`config.mk`:
```
export PLATFORM = asap7
export DESIGN_NAME = uart_prog_loader
export DESIGN_NICKNAME = d
export VERILOG_FILES = /design/src/rtl/uart_prog_loader.sv
export SDC_FILE = /design/constraint.sdc
export NUM_CORES = 1
export LEC_CHECK = 0
export ABC_CLOCK_PERIOD_IN_PS = 580
export BUFFER_PORTS_ARGS = -buffer_cell BUFx2_ASAP7_75t_R
export CAP_MARGIN = 20
export CORE_ASPECT_RATIO = 0.9
export CORE_MARGIN = 2.5
export CORE_UTILIZATION = 55
export CORNER = BC
export CTS_CLUSTER_DIAMETER = 20
export DETAILED_ROUTE_END_ITERATION = 8
export GPL_ROUTABILITY_DRIVEN = 0
export PLACE_DENSITY = 0.76
export REMOVE_ABC_BUFFERS = 1
export SYNTH_ARGS = -nofsm -noshare
export SYNTH_HDL_FRONTEND = slang
export SYNTH_SLANG_ARGS = --single-unit
```
`constraint.sdc`:
```
# times in ps, capacitances in fF
create_clock -name clk -period 580 [get_ports clk]
set_input_delay 29 -clock clk [delete_from_list [all_inputs] [get_ports clk]]
set_output_delay 29 -clock clk [all_outputs]
set_load 5 [all_outputs]
```
`src/rtl/uart_prog_loader.sv`:
```
// Serial program loader: receives 8N1 UART bytes on rxd, writes them to RAM from
// LOAD_ADDR upward and holds the 6502 in reset until the line has gone quiet.
module uart_prog_loader #(
    parameter int          CLK_HZ    = 12000000,
    parameter int          BAUD      = 115200,
    parameter logic [15:0] LOAD_ADDR = 16'h0600,
    parameter int          IDLE_BITS = 32
) (
    input  logic        clk,
    input  logic        reset,
    input  logic        rxd,
    output logic [15:0] mem_addr,
    output logic [7:0]  mem_wdata,
    output logic        mem_we,
    output logic        cpu_reset,
    output logic        loading,
    output logic [15:0] byte_count,
    output logic        frame_err,
    output logic [1:0]  rx_state_o,
    output logic [1:0]  ld_state_o
);
    localparam int          CLKS_PER_BIT = CLK_HZ / BAUD;
    localparam logic [15:0] BIT_M1       = 16'(CLKS_PER_BIT - 1);
    localparam logic [15:0] HALF_M1      = 16'(CLKS_PER_BIT / 2 - 1);
    localparam logic [31:0] IDLE_M1      = 32'(IDLE_BITS * CLKS_PER_BIT - 1);

    typedef enum logic [1:0] {R_IDLE, R_START, R_DATA, R_STOP} rx_state_t;
    typedef enum logic [1:0] {L_IDLE, L_LOAD, L_RUN} ld_state_t;

    logic [1:0]  sync_q;
    logic        rxs;
    rx_state_t   rx_state_q, rx_state_d;
    logic [15:0] rx_cnt_q, rx_cnt_d;
    logic [2:0]  rx_bit_q, rx_bit_d;
    logic [7:0]  rx_shift_q, rx_shift_d;
    logic        rx_valid_q, rx_valid_d;
    logic        frame_err_q, frame_err_d;

    ld_state_t   ld_state_q, ld_state_d;
    logic [31:0] idle_cnt_q, idle_cnt_d;
    logic [15:0] mem_addr_q, mem_addr_d;
    logic [7:0]  mem_wdata_q, mem_wdata_d;
    logic        mem_we_q, mem_we_d;
    logic [15:0] byte_count_q, byte_count_d;
    logic [15:0] base_count;

    assign rxs = sync_q[1];

    always_ff @(posedge clk) begin
        if (reset) begin
            sync_q       <= 2'b11;
            rx_state_q   <= R_IDLE;
            rx_cnt_q     <= '0;
            rx_bit_q     <= '0;
            rx_shift_q   <= '0;
            rx_valid_q   <= 1'b0;
            frame_err_q  <= 1'b0;
            ld_state_q   <= L_IDLE;
            idle_cnt_q   <= '0;
            mem_addr_q   <= LOAD_ADDR;
            mem_wdata_q  <= '0;
            mem_we_q     <= 1'b0;
            byte_count_q <= '0;
        end else begin
            sync_q       <= {sync_q[0], rxd};
            rx_state_q   <= rx_state_d;
            rx_cnt_q     <= rx_cnt_d;
            rx_bit_q     <= rx_bit_d;
            rx_shift_q   <= rx_shift_d;
            rx_valid_q   <= rx_valid_d;
            frame_err_q  <= frame_err_d;
            ld_state_q   <= ld_state_d;
            idle_cnt_q   <= idle_cnt_d;
            mem_addr_q   <= mem_addr_d;
            mem_wdata_q  <= mem_wdata_d;
            mem_we_q     <= mem_we_d;
            byte_count_q <= byte_count_d;
        end
    end

    always_comb begin
        rx_state_d  = rx_state_q;
        rx_cnt_d    = rx_cnt_q;
        rx_bit_d    = rx_bit_q;
        rx_shift_d  = rx_shift_q;
        rx_valid_d  = 1'b0;
        frame_err_d = 1'b0;
        case (rx_state_q)
            R_IDLE: begin
                rx_cnt_d = '0;
                if (!rxs) rx_state_d = R_START;
            end
            R_START: begin
                if (rx_cnt_q == HALF_M1) begin
                    rx_cnt_d   = '0;
                    rx_bit_d   = '0;
                    rx_state_d = rxs ? R_IDLE : R_DATA;
                end else begin
                    rx_cnt_d = rx_cnt_q + 16'd1;
                end
            end
            R_DATA: begin
                if (rx_cnt_q == BIT_M1) begin
                    rx_cnt_d   = '0;
                    rx_shift_d = {rxs, rx_shift_q[7:1]};
                    rx_bit_d   = rx_bit_q + 3'd1;
                    if (rx_bit_q == 3'd7) rx_state_d = R_STOP;
                end else begin
                    rx_cnt_d = rx_cnt_q + 16'd1;
                end
            end
            R_STOP: begin
                if (rx_cnt_q == BIT_M1) begin
                    rx_cnt_d    = '0;
                    rx_state_d  = R_IDLE;
                    rx_valid_d  = rxs;
                    frame_err_d = !rxs;
                end else begin
                    rx_cnt_d = rx_cnt_q + 16'd1;
                end
            end
            default: rx_state_d = R_IDLE;
        endcase
    end

    // A byte arriving outside L_LOAD starts a new session, so it counts from zero.
    assign base_count = (ld_state_q == L_LOAD) ? byte_count_q : 16'd0;

    always_comb begin
        ld_state_d   = ld_state_q;
        idle_cnt_d   = idle_cnt_q;
        mem_addr_d   = mem_addr_q;
        mem_wdata_d  = mem_wdata_q;
        mem_we_d     = 1'b0;
        byte_count_d = byte_count_q;
        if (rx_valid_q) begin
            mem_we_d     = 1'b1;
            mem_wdata_d  = rx_shift_q;
            mem_addr_d   = LOAD_ADDR + base_count;
            byte_count_d = base_count + 16'd1;
            idle_cnt_d   = '0;
            ld_state_d   = L_LOAD;
        end else if (ld_state_q == L_LOAD && rx_state_q == R_IDLE) begin
            if (idle_cnt_q == IDLE_M1) begin
                idle_cnt_d = '0;
                ld_state_d = L_RUN;
            end else begin
                idle_cnt_d = idle_cnt_q + 32'd1;
            end
        end
    end

    assign mem_addr   = mem_addr_q;
    assign mem_wdata  = mem_wdata_q;
    assign mem_we     = mem_we_q;
    assign byte_count = byte_count_q;
    assign frame_err  = frame_err_q;
    assign cpu_reset  = (ld_state_q != L_RUN);
    assign loading    = (ld_state_q == L_LOAD);
    assign rx_state_o = rx_state_q;
    assign ld_state_o = ld_state_q;
endmodule
```
Word level (Yosys, flattened, before mapping)
Index checks and enable logic that the tools add are counted.
{"block": "word_totals", "output_inout_bits": 48, "word_cells": 68, "input_bits": 3, "register_bits": 108}
{"block": "classes", "addsub": 5, "reduce_logical": 14, "muxes": 19, "n_eq_ne": 14, "n_bitwise": 2}
{"cell": "$mux 16", "n": 3}
{"cell": "$pmux 16 s3", "n": 1}
{"cell": "$add 16x1->16 const B", "n": 2}
{"cell": "$add 32x1->32 const B", "n": 1}
{"cell": "$eq 32x12->1 const B", "n": 1}
{"cell": "$mux 32", "n": 1}
{"cell": "$add 11x16->16 const A", "n": 1}
{"cell": "$eq 16x6->1 const B", "n": 1}
{"cell": "$eq 16x7->1 const B", "n": 1}
{"cell": "$mux 2", "n": 6}
{"cell": "$ne 2x2->1 const B", "n": 6}
{"cell": "$pmux 2 s4", "n": 1}
{"cell": "$mux 3", "n": 2}
{"cell": "$pmux 3 s2", "n": 1}
{"cell": "$reduce_and 2->1", "n": 3}
{"cell": "$reduce_bool 2->1", "n": 3}
{"cell": "$reduce_and 5->1", "n": 1}
{"cell": "$eq 2x1->1 const B", "n": 2}
{"cell": "$eq 2x2->1 const B", "n": 2}
{"cell": "$mux 1", "n": 4}
{"cell": "$reduce_or 2->1", "n": 2}
{"cell": "$add 3x1->3 const B", "n": 1}
{"cell": "$eq 3x3->1 const B", "n": 1}
{"cell": "$reduce_and 3->1", "n": 1}
{"cell": "5 further kinds", "n": 6}

Logic depth before layout (Yosys ltp)
Gate-level depths: netlist of the first run.
{"block": "depth", "ltp_word": 4, "depth_mapped": 8, "ltp_nobuf": 6}

Least setup slack after synthesis of the first run
OpenSTA, ideal clock, no wires.
{"block": "synth_path", "path_kind": "reg-to-reg", "startpoint": "register rx_cnt_q[0]", "endpoint": "register rx_cnt_q[15]", "setup_time_ps": 14.9, "stages_incl_launch_ff": 6, "slack_ps": 349.1, "synth_period_minus_slack_ps": 230.9, "t_arrival_ps": 216.0, "t_required_ps": 565.1, "n_path_buf": 0, "cell_sequence": "DFFHQNx1 > OR5x1 > OR5x1 > OR5x1 > XOR2x2 > AND2x4"}
{"block": "synth_via", "elab_chain_cells": 3, "elab_cells_between_ends": 6, "classes_between": "add/sub: 1; eq/ne: 2; mux: 3"}
{"element": "from (decl)", "line": "33", "text": "logic [15:0] rx_cnt_q, rx_cnt_d;"}
{"element": "from (signal assigned)", "line": "67", "text": "rx_cnt_q <= rx_cnt_d;"}
{"element": "$add 16x1->16, or another cell as far along", "line": "99, 109, 119"}
{"element": "$mux 16, on equally long branches", "line": "94, 103, 113"}
{"element": "$pmux 16 s3 *", "line": "88", "text": "case (rx_state_q)"}
Every way passes the cells marked *; elsewhere a longest branch is shown, timed or not.
A chain may end at the register's enable or synchronous reset.

Worst setup path after layout of the first run
{"block": "layout_path", "startpoint": "register rx_state_q[1], in the netlist rx_state_o[1]", "endpoint": "register idle_cnt_q[14]"}
{"block": "layout_via", "elab_chain_cells": 2}
{"element": "from (decl)", "line": "32", "text": "rx_state_t rx_state_q, rx_state_d;"}
{"element": "from (signal assigned)", "line": "66", "text": "rx_state_q <= rx_state_d;"}
{"element": "$logic_not 2->1", "line": "143", "text": "end else if (ld_state_q == L_LOAD && rx_state_q == R_IDLE) begin"}
{"element": "$logic_and 1x1->1", "line": "143"}
{"element": "to (signal assigned)", "line": "73", "text": "idle_cnt_q <= idle_cnt_d;"}
{"element": "to (decl)", "line": "40", "text": "logic [31:0] idle_cnt_q, idle_cnt_d;"}
No other way between the ends.

==> summary.md, run 1 <==
| Metric | Value |
|---|---|
| Xor/xnor share of the synthesized area | 0.0467 |
| Worst VDD drop | 1970 µV |
| Top cell family by delay on the critical path | simple AND/OR/NAND/NOR gates |
| Synth Instances | 576 |
| DIE AREA | 280 µm² |
| Top FF cell, synth | DFFHQNx1 |
| CP endpoint | idle_cnt_q[14] |
| Routed len/inst | 2.02 µm |
| GR Util All Layers | 0.0596 |
| WP data arrival | 339 ps |
| Post-synthesis compound-gate area fraction | 0.152 |
| M4 WL | 108 µm |
| M2 WL | 571 µm |
| Cells after DPL | 676 |
| Placement Setup Slack | 289 ps |
| Vias in the first global route | 4744 |
| Post-route ant nets | 0 |
| #FFs+latches synth | 108 |
| Internal | 362 µW |
| Main combinational cell family by area after synthesis | simple AND/OR/NAND/NOR gates |
| DR DRC count | 0 |
| Tcrit/Tclk final | 0.510 |
| Switching Fraction | 0.223 |
| Die height | 16.1 µm |
| CTS max path bufs | 2 |
| H-tree levels | 3 |
| Top-Level Pins | 51 |
| Worst Max-Slew Pin Slew | 143 ps |
| Later-pin clock latency in the skew report | 52 ps |
| Max-cap violation count | 0 |
| Worst r2r dst | idle_cnt_q[14] |
| Area grow syn2layout | 7.69% |
| Share of the yosys chip area belonging to registers | 0.416 |
| CP Max Fanout | 19 |
| Crit. Startpoint | rx_state_o[1] |
| Sequential share of power | 0.600 |
| Endpoint class of the critical path | flop |
| # setup viols final | 0 |
| Clk root buf | BUFx4 |
| Status | completed |
| WS Path Type | reg -> reg |
| YS warnings | 1 |
| Slowest stage cell, crit path | OR3x1 |
| Setup TNS | 0 ps |
| Async SR Flop Fraction | 0 |
| Clk slew on worst S/H paths | 24 ps |
| Lkg Pwr | 51.7 nW |
| CTS Buf Count | 9 |
| Placed cell areas | 79.3 µm² |
| # rows | 40 |
| Final Hold Viols | 0 |
| DP Wirelength | 998 µm |
| Power after layout | 466 µW |
| Pin count of the biggest net entering global routing | 44 |
| Fin cells | 693 |
| Critical path depth | 5 |
| Clk network pwr share | 0.381 |
| Crit-path cells | NAND2x1, OR5x1, OR3x1, XOR2x2, AND2x2 |
| Syn Std Cell Area | 75.6 µm² |
| Commonest non-fill, non-tap cell in the layout | DFFHQNx1 |
| Core area | 133 µm² |
| Vias per cell | 7.60 |
| Chip width | 17.4 µm |
| CP startpoint kind | flop |
| Total number of vias | 5264 |
| CP required | 623 ps |
| Post-CTS resize count | 0 |
| First-pass GRT wire length | 2.27 mm |
| Net Switching | 104 µW |
| Worst hold path class | in -> reg |
| Hold Slack | 1.71 ps |
| Layout net count | 612 |
| Grt total ovfl | 0 |
| Buf/Inv on CP | 0 |
| Slowest Stage Delay on Critical Path | 72 ps |
| R2R Path Start | rx_state_o[1] |
| Logic pwr share | 0.019 |
| Final instance area | 81.4 µm² |
| Simple-gate portion of the synthesized area | 0.314 |
| Final Critical Period | 296 ps |
| Fin util | 0.613 |
| Share of cells above drive strength 1 | 0.272 |
| Initial Util | 0.569 |
| Worst rel slew slack | 0.554 |
| Top post-synthesis cells by area | DFFHQNx1, NAND2x1, AND3x1 |
| Reg2Reg Depth | 5 |
| Antenna cell count | 0 |
| Mapped Avg Cell Area | 0.131 µm² |
| DR top layer | M5 |
| Most frequent cells in the layout | DFFHQNx1, INVx1, BUFx2 |
| I/O Buffers | 50 |
| RSZ-0062 raised after global routing | false |
| Synth top area share | 0.416 |
| Pwr/cell area | 5720 nW/µm² |
| Synth area leader | DFFHQNx1 |
| Final WS setup | 284 ps |
| Fmax | 3380 MHz |
| Unique masters post-synth | 34 |
| Sink Count | 108 |
| Clock skew | 4.58 ps |
| Detailed Routing Iterations Pass 1 | 4 |
| CTS tree | built |
| Final WL | 1.40 mm |
| Routed M3 length | 691 µm |
| 1st-iter DRT viols | 183 |
| Adder-cell area share of the yosys netlist | 0 |
| R2R Setup Slk | 284 ps |
| Slew Viols, Final | 0 |
## power groups by stage
stage | sequential (mW) | combinational [mW] | clock [mW]
floorplan | 0.291 | 0.00601 | 0
global placement | 0.291 | 0.00830 | 0
detailed placement | 0.291 | 0.00846 | 0
CTS | 0.279 | 0.00877 | 0.180
global route | 0.280 | 0.00923 | 0.187
finish | 0.279 | 0.00873 | 0.178
## per-layer routing
layer  global-route usage  up-vias
M6                      0        0
M1                      -     2119
M2                  0.138     2821
M3                  0.119      276
M4                 0.0198       48
M7                      0        -
M5                 0.0114        0
## flip-flops by register name, summed over array words and instances (netlist names)
register    cells
mem_we          1
mem_addr       16
sync_q          2
rx_cnt_q       16
ld_state_o      2
rx_state_o      2
idle_cnt_q     32
frame_err       1
rx_valid_q      1
byte_count     16
mem_wdata       8
rx_shift_q      8
rx_bit_q        3
## Yosys cell counts, types with 2 or more instances
cell / n
AND5x1: 8
NOR2x1: 12
AND4x1: 8
AO32x1: 14
OR2x2: 13
OR5x1: 20
AO22x1: 3
DFFHQNx1: 108
OR3x4: 2
BUFx3: 5
NOR3x1: 4
XOR2x2: 16
OAI21x1: 22
AO21x1: 17
AOI21x1: 8
OA21x2: 5
OR2x4: 3
OR3x1: 39
INVx2: 3
OR4x2: 2
AOI22x1: 2
AND2x2: 20
NAND2x1: 42
AOI211x1: 3
AND3x1: 40
OA211x2: 27
OR4x1: 32
XNOR2x2: 6
BUFx2: 25
INVx1: 63
## how the worst min path moves through the flow
stage / startpoint / end / cells after the start
floorplan: reset / byte_count[12] / 1
detailed placement: sync_q[0] / sync_q[1] / 1
finish: reset / rx_bit_q[0] / 2
global placement: sync_q[0] / sync_q[1] / 1
global route: reset / rx_bit_q[0] / 2
CTS: reset / rx_bit_q[0] / 2
## layout make-up
cell class | count | area (µm²)
clock inverters | 3 | 0.306
clock buffers | 12 | 1.71
inverters | 66 | 2.93
flip-flops and latches | 108 | 31.5
well taps | 80 | 2.33
repair buffers | 53 | 3.88
multi-input cells | 371 | 38.8
fillers | 677 | 51.5
## timing repair
action	in CTS	in global routing
setup buffers	0	0
hold endpoints to repair	1	0
hold buffers	2	0
## kinds of logic (layout without fill, tap and decap cells)
logic type / after synthesis / in the layout
compound gates: 101 / 101
flops: 108 / 108
buf+inv: 97 / 134
xor+xnor: 22 / 22
simple gates: 248 / 248
Power figures use the tool's default switching activity.
==> run 2, diff against run 1 <==
- ABC_AREA: unset -> 1
- ABC_CLOCK_PERIOD_IN_PS: 580 -> 282
- clock period: 580 -> 282 ps (I/O delays scaled with it)
==> run 2 against run 1 <==
Effect of this change:
- routed wire length rose by 11%
- worst setup slack got worse by 240 ps
- maximum frequency rose by 25%
- sequential power rose by 110%
- synthesized cell count rose by 25%
- critical path type unchanged
- die area rose by 11%
- global-route usage rose by 0.12 points
- sequential cell count did not move
- cell count rose by 25%
- largest cell class unchanged
- register-to-register slack got worse by 240 ps
- non-clock buffer count rose by 10
- clock power rose by 84%
==> summary.md, run 2 <==
| Metric | Value |
|---|---|
| Max FFs per register | 32 |
| Worst hold path class | in -> reg |
| Power after layout | 963 µW |
| Most frequent cells in the layout | INVx1, DFFHQNx1, NOR2x1 |
| Min-delay src | reset |
| RSZ-0062 raised after global routing | false |
| CTS tree | built |
| Final Hold Viols | 0 |
| Commonest non-fill, non-tap cell in the layout | INVx1 |
| Top FF cell, synth | DFFHQNx1 |
| Vias in the first global route | 5513 |
| # setup viols final | 0 |
| R2R Setup Slk | 45 ps |
| GR Util All Layers | 0.0608 |
| WP data arrival | 275 ps |
| #FFs+latches synth | 108 |
| Worst rel slew slack | 0.681 |
| Post-CTS resize count | 0 |
| R2R Path Start | ld_state_o[1] |
| DIE AREA | 312 µm² |
| Synth top area share | 0.358 |
| Endpoint class of the critical path | flop |
| Final WL | 1.55 mm |
| GR peak layer | M2 |
| M2 usage | 0.136 |
| Detailed Routing Iterations Pass 1 | 3 |
| Share of the yosys chip area belonging to registers | 0.358 |
| Max-cap violation count | 0 |
| Vias per cell | 6.74 |
| YS warnings | 1 |
| Unique masters post-synth | 30 |
| Async SR Flop Fraction | 0 |
| Lkg Pwr | 56.4 nW |
| First-pass GRT wire length | 2.55 mm |
| Share of cells above drive strength 1 | 0.201 |
| Hold Slack | 3.60 ps |
| DP Wirelength | 1.23 mm |
| Reg with most FFs | idle_cnt_q |
| Worst VDD drop | 4350 µV |
| CP Max Fanout | 10 |
| Later-pin clock latency in the skew report | 51 ps |
| M3 GRT Util | 0.124 |
| Most common cell in the netlist | INVx1 |
| Grt total ovfl | 0 |
| Status | completed |
| Slew Viols, Final | 0 |
| 1st-iter DRT viols | 83 |
| Sink Count | 108 |
| Post-route ant nets | 0 |
| WS Path Type | reg -> reg |
| Routed len/inst | 1.80 µm |
| DR DRC count | 0 |
| # rows | 43 |
| Antenna cell count | 0 |
| CTS max path bufs | 2 |
| Syn Std Cell Area | 88.0 µm² |
| Reg2Reg Depth | 8 |
| Layout net count | 775 |
| Area grow syn2layout | 8.25% |
| Tcrit/Tclk final | 0.840 |
| Total number of vias | 5814 |
| Synth Instances | 722 |
| H-tree levels | 3 |
| Mapped Avg Cell Area | 0.122 µm² |
| Die height | 17 µm |
| Pwr/cell area | 10100 nW/µm² |
| Hold path cells | 3 |
| Core area | 154 µm² |
| Chip width | 18.3 µm |
| Synth area leader | DFFHQNx1 |
| M4 global-route usage | 0.0234 |
| Register area | 31.5 µm² |
| CTS Buf Count | 9 |
| Final Critical Period | 237 ps |
| Clk root buf | BUFx4 |
| Initial Util | 0.571 |
| Worst Hold End | rx_state_o[0] |
| Post-synth top cells | INVx1, DFFHQNx1, NOR2x1 |
| FILL cells | 821 |
| Top-Level Pins | 51 |
| Worst Max-Slew Pin Slew | 102 ps |
| Worst r2r dst | byte_count[8] |
| CP required | 320 ps |
| Top post-synthesis cells by area | DFFHQNx1, NOR2x1, NAND2x1 |
| Clock skew | 3.66 ps |
| Fin util | 0.618 |
| Multi-input logic area | 49.5 µm² |
| Fmax | 4220 MHz |
| Clk slew on worst S/H paths | 23 ps |
| Pin count of the biggest net entering global routing | 46 |
| I/O Buffers | 50 |
| CP startpoint kind | flop |
[run 2: area by class of cell]
type	count	share of cell area
repair buffers	63	0.0502
clock buffers	12	0.0145
inverters	119	0.0554
flip-flops and latches	108	0.331
multi-input cells	471	0.519
clock inverters	4	0.00383
well taps	86	0.0263
[run 2: worst max-delay path by stage]
stage,start,end,cells after the start
floorplan,rx_valid_q,idle_cnt_q[1],5
global placement,ld_state_o[1],byte_count[13],9
detailed placement,ld_state_o[0],byte_count[14],11
CTS,ld_state_o[1],byte_count[8],8
global route,ld_state_o[0],byte_count[14],11
finish,ld_state_o[1],byte_count[8],8
[run 2: power by group]
| part | leakage (nW) | internal, mW | switching [mW] |
|---|---|---|---|
| registers | 17.7 | 0.576 | 0.00441 |
| clock network | 1.36 | 0.128 | 0.199 |
| logic | 37.3 | 0.0159 | 0.0384 |
[run 2: stage by stage]
step | setup WS (ps) | cells | setup TNS, ps | cell area [µm²]
3_5_place_dp | 49.2 | 843 | 0 | 93.2
3_3_place_gp | 53.1 | 843 | 0 | 93.2
6_report | 45.1 | 863 | 0 | 95.3
2_1_floorplan | -99.7 | 698 | -1824 | 86.2
4_1_cts | 47.3 | 863 | 0 | 95.3
5_1_grt | 37.7 | 863 | 0 | 95.3
[run 2: critical path: stages, from the launching register on]
cell      delay (ps)
DFFHQNx1          56
INVx2             18
NOR2x1            27
BUFx3             30
NAND3x1           18
NOR3x1            28
NAND2x1           15
XOR2x2            22
OAI21x1            8
[run 2: cell families (layout without fill, tap and decap cells)]
family | after synthesis | in the layout | synth area share
and+or+nand+nor | 315 | 315 | 0.352
xor gates and xnor gates | 10 | 10 | 0.0182
AOI/OAI and AO/OA | 146 | 146 | 0.192
DFF | 108 | 108 | 0.358
buffers and inverters | 143 | 198 | 0.0802
[run 2: per-layer routing]
metal	wire length, µm	part of all wire
M2	641	0.41
M3	756	0.49
M4	123	0.079
M5	31	0.020
M6	0	0
M7	0	0
[run 2: timing repair]
item / in CTS / in global routing
hold buffers: 4 / 0
setup buffers: 0 / 0
endpoints found under the hold margin: 5 / 0
endpoints found under the setup margin: 0 / 0
==> run 3, diff against run 2 <==
- ABC_AREA: 1 -> 0
- ABC_CLOCK_PERIOD_IN_PS: 282 -> 210
- CORE_UTILIZATION: 55 -> 54
- PLACE_DENSITY: 0.76 -> 0.78
- clock period: 282 -> 210 ps (I/O delays scaled with it)
==> run 3 against run 2 <==
Effect of this change:
- critical path depth is 2 lower
- design area is 5.5% lower
- sequential cell count did not move
- clock power rose by 58%
- total power up 37%
- via count fell by 2.5%
- clock skew grew 1.9 ps
- clock-buffer cell count decreased by 2
- first-iteration DRC count increased by 84%
- non-clock buffer count up 74
- cell count fell by 9.8%
- sequential share of layout area rose by 2.0 points
==> summary.md, run 3 (same netlist as run 1, synthesis figures left out) <==
| Metric | Value |
|---|---|
| Chip width | 17.5 µm |
| Crit. Startpoint | idle_cnt_q[2] |
| Most frequent cells in the layout | DFFHQNx1, BUFx3, INVx1 |
| Crit-path cells | OR3x1, OR5x2, OR3x1, BUFx2, OAI21x1, OA211x2 |
| Buf/Inv on CP | 1 |
| DP Wirelength | 1.10 mm |
| Worst r2r dst | idle_cnt_q[15] |
| Reg2Reg Depth | 6 |
| H-tree levels | 3 |
| Final Hold Viols | 0 |
| Min-delay src | rxd |
| CP Max Fanout | 6 |
| Placement Setup Slack | -4.03 ps |
| R2R Setup Slk | 0.08 ps |
| CP startpoint kind | flop |
| Lkg Pwr | 64.4 nW |
| Pwr/cell area | 14700 nW/µm² |
| CP required | 254 ps |
| DR DRC count | 0 |
| Total number of vias | 5669 |
| WS Path Type | reg -> reg |
| Clk root buf | BUFx4 |
| M4 WL | 115 µm |
| GR Util All Layers | 0.0632 |
| Commonest non-fill, non-tap cell in the layout | DFFHQNx1 |
| Tcrit/Tclk final | 1.00 |
| Clock skew | 5.59 ps |
| First-pass GRT wire length | 2.41 mm |
| Vias in the first global route | 5157 |
| Final WS setup | 0.0819 ps |
| Worst Max-Slew Pin Slew | 59.2 ps |
| Top cell family by delay on the critical path | simple AND/OR/NAND/NOR gates |
| Grt total ovfl | 0 |
| Routed len/inst | 1.94 µm |
| Max FFs per register | 32 |
| Pin count of the biggest net entering global routing | 33 |
| Hold path cells | 5 |
| I/O Buffers | 50 |
| CTS Buf Count | 9 |
| Status | completed |
| Endpoint class of the critical path | flop |
| Sink Count | 108 |
| R2R Path Start | idle_cnt_q[2] |
| Cells after DPL | 746 |
| M2 WL | 612 µm |
| Later-pin clock latency in the skew report | 53 ps |
| Routed M3 length | 757 µm |
| Post-route ant nets | 0 |
| WP data arrival | 254 ps |
| Top-Level Pins | 51 |
| Antenna cell count | 0 |
| RSZ-0062 raised after global routing | true |
| CTS max path bufs | 2 |
| Initial Util | 0.564 |
| Detailed Routing Iterations Pass 1 | 3 |
| 1st-iter DRT viols | 153 |
| Critical path depth | 6 |
| Slew Viols, Final | 0 |
| Layout net count | 696 |
| CP endpoint | idle_cnt_q[15] |
| DIE AREA | 284 µm² |
| Die height | 16.2 µm |
| Vias per cell | 7.29 |
| Reg with most FFs | idle_cnt_q |
| Slowest stage cell, crit path | OR5x2 |
| Worst hold path class | in -> reg |
| Final WL | 1.51 mm |
| Share of cells above drive strength 1 | 0.365 |
| Area grow syn2layout | 19.0% |
| Slowest Stage Delay on Critical Path | 48 ps |
| Core area | 134 µm² |
| Worst rel slew slack | 0.815 |
| Fmax | 4760 MHz |
| Fin cells | 778 |
| Worst VDD drop | 5620 µV |
| # setup viols final | 0 |
| Fin util | 0.671 |
| CP most frequent cell | OR3x1 |
| Max-cap violation count | 0 |
| CTS tree | built |
| Final Critical Period | 210 ps |
| # rows | 40 |
| Clk slew on worst S/H paths | 27 ps |
==> run 3: layout make-up <==
| class | count | area, µm² |
|---|---|---|
| clock buffer | 10 | 1.36 |
| inverter | 66 | 2.93 |
| tap | 80 | 2.33 |
| timing repair buffer | 137 | 11.5 |
| fill | 629 | 44.1 |
| clock inverter | 6 | 1.52 |
| sequential | 108 | 31.5 |
| multi-input combinational | 371 | 38.9 |
==> run 3: report_power, final <==
part / internal [mW] / switching (mW) / total (mW)
clock: 0.202 / 0.316 / 0.517
combinational: 0.0117 / 0.0194 / 0.0311
sequential: 0.771 / 0.00103 / 0.772
total: 0.984 / 0.336 / 1.32
==> run 3: per-layer routing <==
| layer | up-vias | share of wire | track usage |
|---|---|---|---|
| M5 | 0 | 0.015 | 0.0113 |
| M4 | 40 | 0.076 | 0.0179 |
| M1 | 2288 | - | - |
| M2 | 3044 | 0.41 | 0.150 |
| M7 | - | 0 | 0 |
| M6 | 0 | 0 | 0 |
| M3 | 297 | 0.50 | 0.126 |
==> run 3: what timing repair did <==
| item | in CTS | in global routing |
|---|---|---|
| setup buffers | 1 | 5 |
| hold buffers | 7 | 0 |
| setup endpoints to repair | 4 | 9 |
| gates resized for setup | 2 | 2 |
| endpoints found under the hold margin | 11 | 0 |
| gates cloned | 1 | 2 |
| pin swaps | 1 | 9 |
==> run 3: worst min path at each step <==
stage / end / slack [ps]
CTS: sync_q[0] / 3
global placement: sync_q[0] / 27
finish: sync_q[0] / 5
global route: sync_q[0] / 3
floorplan: byte_count[12] / 5
detailed placement: sync_q[0] / 27
==> run 3: per-stage QoR <==
stage | TNS (ps) | hold slack [ps] | power (mW) | instance area (µm²)
final | 0 | 5.41 | 1.32 | 90.0
after global routing | -38.9 | 2.76 | 1.35 | 90.0
after CTS | 0 | 3.46 | 1.32 | 89.4
after detailed placement | -7.58 | 27.0 | 0.832 | 85.8
after global placement | -0.705 | 26.7 | 0.832 | 85.8
after floorplan | -2039 | 5.23 | 0.820 | 73.2
==> run 3: worst reg2reg max path, delay by kind of cell (launching register included) <==
| kind | cells | stage delay [ps] |
|---|---|---|
| AND/OR/NAND/NOR | 3 | 103 |
| flip-flops | 1 | 42 |
| AO/OA/AOI/OAI | 2 | 31 |
| buffers and inverters | 1 | 26 |
